==> src/rtl/product_accumulator_pkg.sv <==
// Shared definitions for the product accumulator: default widths, FSM state
// type, saturation limits and the product sign-extension helper.
package mult_pkg;

  localparam int PROD_W_DEF = 64;
  localparam int ACC_W_DEF  = 72;
  localparam int CNT_W_DEF  = 16;

  typedef enum logic [1:0] {
    IDLE  = 2'd0,
    ACCUM = 2'd1,
    DRAIN = 2'd2
  } acc_state_e;

  localparam logic [63:0] SAT_POS = 64'h7FFF_FFFF_FFFF_FFFF;
  localparam logic [63:0] SAT_NEG = 64'h8000_0000_0000_0000;

  // Widen a signed product to accumulator width by replicating its sign bit.
  function automatic logic [ACC_W_DEF-1:0] sign_ext_prod(input logic [PROD_W_DEF-1:0] p);
    return {{(ACC_W_DEF-PROD_W_DEF){p[PROD_W_DEF-1]}}, p};
  endfunction

endpackage

==> src/rtl/product_accumulator_acc_saturate.sv <==
// Final-sum narrowing: checks whether the ACC_W accumulator value fits in a
// PROD_W signed result and produces either the wrapped low bits or, when
// PRODUCT_ACC_SAT_EN is defined, a clamped value. Purely combinational.
module acc_saturate
  import mult_pkg::*;
#(
  parameter int PROD_W = PROD_W_DEF,
  parameter int ACC_W  = ACC_W_DEF
) (
  input  logic [ACC_W-1:0]  acc_i,
  input  logic              acc_ovf_i,
`ifdef PRODUCT_ACC_SAT_EN
  input  logic              ovf_sign_i,
`endif
  output logic [PROD_W-1:0] sum_o,
  output logic              overflow_o
);

  // Bits from the result MSB upward; all equal means the value fits.
  logic [ACC_W-PROD_W:0] top_bits;
  logic                  in_range;
`ifdef PRODUCT_ACC_SAT_EN
  logic                  sat_neg;
`endif

  // Range check, overflow flag and clamp/wrap selection.
  always_comb begin
    top_bits   = acc_i[ACC_W-1:PROD_W-1];
    in_range   = (top_bits == '0) || (top_bits == '1);
    overflow_o = acc_ovf_i | ~in_range;
`ifdef PRODUCT_ACC_SAT_EN
    // A wrapped accumulator has an unreliable MSB, so the sign recorded at
    // the overflowing add decides the clamp direction instead.
    sat_neg = acc_ovf_i ? ovf_sign_i : acc_i[ACC_W-1];
    if (overflow_o) begin
      sum_o = sat_neg ? PROD_W'(SAT_NEG) : PROD_W'(SAT_POS);
    end else begin
      sum_o = acc_i[PROD_W-1:0];
    end
`else
    sum_o = acc_i[PROD_W-1:0];
`endif
  end

endmodule

==> src/rtl/product_accumulator.sv <==
// Product accumulator: sums a valid/ready stream of signed multiplier products
// into a guarded accumulator and emits one result per in_last-terminated
// stream with a beat count and overflow flag. Optional macro
// PRODUCT_ACC_SAT_EN clamps out-of-range results instead of wrapping.
module product_accumulator
  import mult_pkg::*;
#(
  parameter int PROD_W = PROD_W_DEF,
  parameter int ACC_W  = ACC_W_DEF,
  parameter int CNT_W  = CNT_W_DEF
) (
  input  logic              clk,
  input  logic              reset_n,
  input  logic              clear,
  input  logic              in_valid,
  output logic              in_ready,
  input  logic [PROD_W-1:0] in_product,
  input  logic              in_last,
  output logic              out_valid,
  input  logic              out_ready,
  output logic [PROD_W-1:0] out_sum,
  output logic [CNT_W-1:0]  out_count,
  output logic              out_overflow
);

  acc_state_e state_q, state_d;

  logic signed [ACC_W-1:0] acc_q, acc_d;
  logic signed [ACC_W-1:0] prod_ext;
  logic signed [ACC_W-1:0] sum_next;
  logic [CNT_W-1:0]        count_q, count_d, count_inc;
  logic                    acc_ovf_q, acc_ovf_d;
  logic                    add_ovf, acc_ovf_next;
`ifdef PRODUCT_ACC_SAT_EN
  logic                    ovf_sign_q, ovf_sign_d, ovf_sign_next;
`endif
  // Holds in_ready low while in reset and releases it on the first edge after.
  logic                    alive_q, alive_d;

  logic [PROD_W-1:0]       out_sum_q, out_sum_d;
  logic [CNT_W-1:0]        out_count_q, out_count_d;
  logic                    out_overflow_q, out_overflow_d;

  logic [PROD_W-1:0]       sat_sum;
  logic                    sat_ovf;
  logic                    accept;

  // Next accumulator value, add-overflow detection and saturating beat count.
  always_comb begin
    prod_ext     = sign_ext_prod(in_product);
    sum_next     = acc_q + prod_ext;
    add_ovf      = (acc_q[ACC_W-1] == prod_ext[ACC_W-1]) &&
                   (sum_next[ACC_W-1] != acc_q[ACC_W-1]);
    acc_ovf_next = acc_ovf_q | add_ovf;
`ifdef PRODUCT_ACC_SAT_EN
    ovf_sign_next = add_ovf ? acc_q[ACC_W-1] : ovf_sign_q;
`endif
    count_inc    = (&count_q) ? count_q : count_q + CNT_W'(1);
  end

  // The result is narrowed from the post-add value so it can be registered
  // on the same edge that accepts the last beat.
  acc_saturate #(
    .PROD_W (PROD_W),
    .ACC_W  (ACC_W)
  ) u_acc_saturate (
    .acc_i      (sum_next),
    .acc_ovf_i  (acc_ovf_next),
`ifdef PRODUCT_ACC_SAT_EN
    .ovf_sign_i (ovf_sign_next),
`endif
    .sum_o      (sat_sum),
    .overflow_o (sat_ovf)
  );

  assign in_ready     = alive_q && (state_q != DRAIN);
  assign out_valid    = (state_q == DRAIN);
  assign accept       = in_valid && in_ready;
  assign out_sum      = out_sum_q;
  assign out_count    = out_count_q;
  assign out_overflow = out_overflow_q;

  // FSM next state plus accumulator and result-register updates.
  always_comb begin
    state_d        = state_q;
    acc_d          = acc_q;
    count_d        = count_q;
    acc_ovf_d      = acc_ovf_q;
`ifdef PRODUCT_ACC_SAT_EN
    ovf_sign_d     = ovf_sign_q;
`endif
    alive_d        = 1'b1;
    out_sum_d      = out_sum_q;
    out_count_d    = out_count_q;
    out_overflow_d = out_overflow_q;

    if (clear) begin
      // Abort wins over everything; the last result stays visible.
      state_d   = IDLE;
      acc_d     = '0;
      count_d   = '0;
      acc_ovf_d = 1'b0;
`ifdef PRODUCT_ACC_SAT_EN
      ovf_sign_d = 1'b0;
`endif
    end else begin
      unique case (state_q)
        IDLE, ACCUM: begin
          if (accept) begin
            acc_d     = sum_next;
            count_d   = count_inc;
            acc_ovf_d = acc_ovf_next;
`ifdef PRODUCT_ACC_SAT_EN
            ovf_sign_d = ovf_sign_next;
`endif
            if (in_last) begin
              state_d        = DRAIN;
              out_sum_d      = sat_sum;
              out_count_d    = count_inc;
              out_overflow_d = sat_ovf;
            end else begin
              state_d = ACCUM;
            end
          end
        end
        DRAIN: begin
          if (out_ready) begin
            state_d   = IDLE;
            acc_d     = '0;
            count_d   = '0;
            acc_ovf_d = 1'b0;
`ifdef PRODUCT_ACC_SAT_EN
            ovf_sign_d = 1'b0;
`endif
          end
        end
        default: begin
          state_d = IDLE;
        end
      endcase
    end
  end

  // State, accumulator and result registers with asynchronous reset.
  always_ff @(posedge clk or negedge reset_n) begin
    if (!reset_n) begin
      state_q        <= IDLE;
      acc_q          <= '0;
      count_q        <= '0;
      acc_ovf_q      <= 1'b0;
`ifdef PRODUCT_ACC_SAT_EN
      ovf_sign_q     <= 1'b0;
`endif
      alive_q        <= 1'b0;
      out_sum_q      <= '0;
      out_count_q    <= '0;
      out_overflow_q <= 1'b0;
    end else begin
      state_q        <= state_d;
      acc_q          <= acc_d;
      count_q        <= count_d;
      acc_ovf_q      <= acc_ovf_d;
`ifdef PRODUCT_ACC_SAT_EN
      ovf_sign_q     <= ovf_sign_d;
`endif
      alive_q        <= alive_d;
      out_sum_q      <= out_sum_d;
      out_count_q    <= out_count_d;
      out_overflow_q <= out_overflow_d;
    end
  end

endmodule

==> config.mk <==
export PLATFORM = ihp-sg13g2
export DESIGN_NAME = product_accumulator
export DESIGN_NICKNAME = d
export VERILOG_FILES = /design/src/rtl/product_accumulator_pkg.sv /design/src/rtl/product_accumulator_acc_saturate.sv /design/src/rtl/product_accumulator.sv
export SDC_FILE = /design/constraint.sdc
export NUM_CORES = 1
export LEC_CHECK = 0
export BUFFER_PORTS_ARGS = -buffer_cell sg13g2_buf_2
export CORE_MARGIN = 25
export CORE_UTILIZATION = 40
export CTS_CLUSTER_SIZE = 7
export DETAILED_ROUTE_END_ITERATION = 10
export GPL_ROUTABILITY_DRIVEN = 0
export GPL_TIMING_DRIVEN = 0
export PLACE_DENSITY = 0.67
export SLEW_MARGIN = 15
export SYNTH_ARGS = -nofsm -noshare
export SYNTH_HDL_FRONTEND = slang
export SYNTH_SLANG_ARGS = --single-unit
==> constraint.sdc <==
create_clock -name clk -period 7.6 [get_ports clk]
set_input_delay 0.76 -clock clk [delete_from_list [all_inputs] [get_ports clk]]
set_output_delay 0.76 -clock clk [all_outputs]
set_load 0.005 [all_outputs]
==> results.yml <==
power_and_ir_drop:
  p_per_area_nw_per_um2: 106
  finalPower_mw: 2.96
  p_leak_nw: 2220
  max-vdd-ir-drop_v: 0.00201
critical_path:
  crit_path_end_kind: "register"
  worstSetupPathType: "input port to register"
  start_kind: "input port"
  worst_path_max_delay_cell: "a221oi_1"
  path_max_fanout: 7
  worstPathRequired_ns: 7.84
  critical_path_arrival_ns: 3.34
  crit_path_max_incr_delay_ns: 0.30
  reg2reg_slack_ns: 4.55
  worstPathCellList: "buf_8 -> o21ai_1 -> a221oi_1 -> or2_1 -> buf_4 -> a221oi_1 -> or3_1 -> buf_8 -> a21oi_2 -> o21ai_1 -> a21oi_2 -> buf_8 -> or2_2 -> buf_8 -> o21ai_1 -> xor2_1 -> or4_1 -> o21ai_1 -> a22oi_1"
timing:
  drv_fanout: 1
  rsz0062_at_grt: "no"
  worstMarginPinSlew_ns: 0.402
  setup_slack_ns: 4.51
  fmax_ghz: 0.323
  finClkSkew_ns: 0.0169
  relSlewSlack: 0.840
  setup_tns_ns: 0
  fin_crit_sh: 0.407
  hold_viol: 0
  finalSetupViolCount: 0
  finalCriticalPeriod_ns: 3.09
  final_max_slew_viol_count: 0
floorplan:
  tap_cells: 0
  die_y_microns: 299
  die_area_sq_um: 89600
  rows: 65
  initial_utilization: 0.407
  coreArea_sq_um: 61100
  ios: 153
  die_w_microns: 299
run:
  cap_violations: 0
layout:
  nNetsFinal: 2136
  n_antenna_cell: 0
  drive_gt1_frac: 0.134
  final_cell_mix: "282 x o21ai_1, 234 x buf_1, 226 x nand2_1"
  synthToLayoutAreaGrowth_pct: 12.7
  layout_commonest_cell: "o21ai_1"
logic_synthesis:
  synth_area_sq_um: 24900
  ys_seq_elements: 173
  synthCells: 1819
  ys_warn_count: 1
  syn_nets: 1889
  syn_avg_cell_area_sq_um: 13.7
  ys_types: 43
  seq_area_frac_synth: 0.341
route:
  dr.pass1.iters: 5
  drc: 0
  drt_first_iter_violations: 905
  via_per_inst: 6.46
  route.vias.total: 13400
  ant_nets: 0
  routedWlPerCell_microns: 31.2
  routed_wl_microns: 64900
cts:
  clock_latency_ns: 0.39
  cts_setup_buffers: 0
  cts_max_level: 5
  clockBufferDepth: 3
  post_cts_resized: 0
  cts_tree: "done"
  cts_buffers: 49
  ctsHoldBuffers: 0
  root_buffer: "buf_8"
  clock_sinks: 173
  clk_pin_slew_ns: 0.03
placed_design:
  pre_cts_ws_ns: 4.09
  dpl.hpwl_microns: 51700
  port_buffers: 90
grt:
  overflow: 0
  grt_use_total: 0.0934
  grt_pass1_wl_microns: 95900
  grt_max_degree: 17
  grt_pass1_vias: 13200
  antenna_found_initial: 0
outcome:
  status: "finished with violations"
  violations: "max-fanout violations"
hold_path:
  min_path_type: "register to register"
## registers in the layout, summed over array words and instances (netlist names)
register / flops
acc_ovf_q: 1
state_q: 2
out_overflow: 1
acc_q: 72
alive_q: 1
out_count: 16
count_q: 16
out_sum: 64
## where the power goes
group	switching (mW)	internal, mW
Clock	0.336	0.631
Combinational	0.320	0.238
Sequential	0.0377	1.40
## through the flow
step           std cells  utilization  instance area, sq um  hold slack, ns
3_5_place_dp        2015        0.433                 26500           0.275
2_1_floorplan       1819            -                 24900           0.270
4_1_cts             2077        0.459                 28000           0.283
6_report            2077        0.459                 28000           0.277
3_3_place_gp        1909        0.421                 25700           0.272
5_1_grt             2077        0.459                 28000           0.291
## Yosys cell counts (all sizes together)
| cell | n | area share |
|---|---|---|
| nor3 | 46 | 0.017 |
| nand4 | 14 | 0.0061 |
| and2 | 39 | 0.014 |
| mux2 | 9 | 0.0066 |
| a21oi | 120 | 0.045 |
| dfrbpq | 173 | 0.34 |
| nand3b | 12 | 0.0061 |
| xor2 | 64 | 0.037 |
| and4 | 12 | 0.0071 |
| nand2b | 25 | 0.0091 |
| or2 | 29 | 0.011 |
| nor4 | 11 | 0.0053 |
| nor2b | 21 | 0.0077 |
| nand2 | 228 | 0.067 |
| o21ai | 282 | 0.10 |
| nand3 | 37 | 0.013 |
| tiehi | 1 | 0.00029 |
| xnor2 | 106 | 0.062 |
| nor2 | 98 | 0.029 |
| a21o | 59 | 0.030 |
| or3 | 12 | 0.0063 |
| inv | 85 | 0.019 |
| or4 | 11 | 0.0066 |
| a221oi | 28 | 0.016 |
| dlygate4sd2 | 1 | 0.00058 |
| a22oi | 29 | 0.013 |
| buf | 242 | 0.11 |
| and3 | 25 | 0.013 |
## metal layers
metal / wire length, microns / vias up / GRT usage
Metal3: 29200 / 433 / 0.151
Metal2: 32700 / 6272 / 0.229
Metal4: 2920 / 2 / 0.000861
Metal5: 3 / - / 0
Metal1: - / 6719 / -
## logic make-up after synthesis
| group | count (synthesis) | share of synthesized area |
|---|---|---|
| flip-flops | 173 | 0.341 |
| other | 1 | 0.000292 |
| AND/OR/NAND/NOR | 620 | 0.219 |
| multiplexers | 9 | 0.00656 |
| XOR/XNOR | 170 | 0.0992 |
| AO/OA/AOI/OAI | 518 | 0.207 |
| buffers and inverters | 328 | 0.128 |
## worst max-delay path: cells and delay by family
| family | cells | cell delay [ns] |
|---|---|---|
| AO/OA/AOI/OAI | 9 | 1.27 |
| XOR/XNOR | 1 | 0.14 |
| buffers and inverters | 5 | 0.41 |
| AND/OR/NAND/NOR | 4 | 0.75 |
## worst paths after layout
check,start,to,cells past startpoint
max,in_product[2],out_overflow,19
min,out_sum[55],out_sum[55],2
max reg2reg,acc_q[2],out_overflow,20
min reg2reg,out_sum[55],out_sum[55],2
max in group asynchronous,reset_n,acc_q[16],6
min in group asynchronous,reset_n,out_sum[30],3
## layout make-up
type | instances | area, sq um
multi-input combinational | 1317 | 13200
fill | 3777 | 33000
clock buffer | 49 | 1500
sequential | 173 | 8480
tie | 1 | 7.26
clock inverter | 13 | 70.8
timing repair buffer | 196 | 1590
buffer | 243 | 2720
inverter | 85 | 468
No activity file was read; power rests on OpenSTA's default activity.
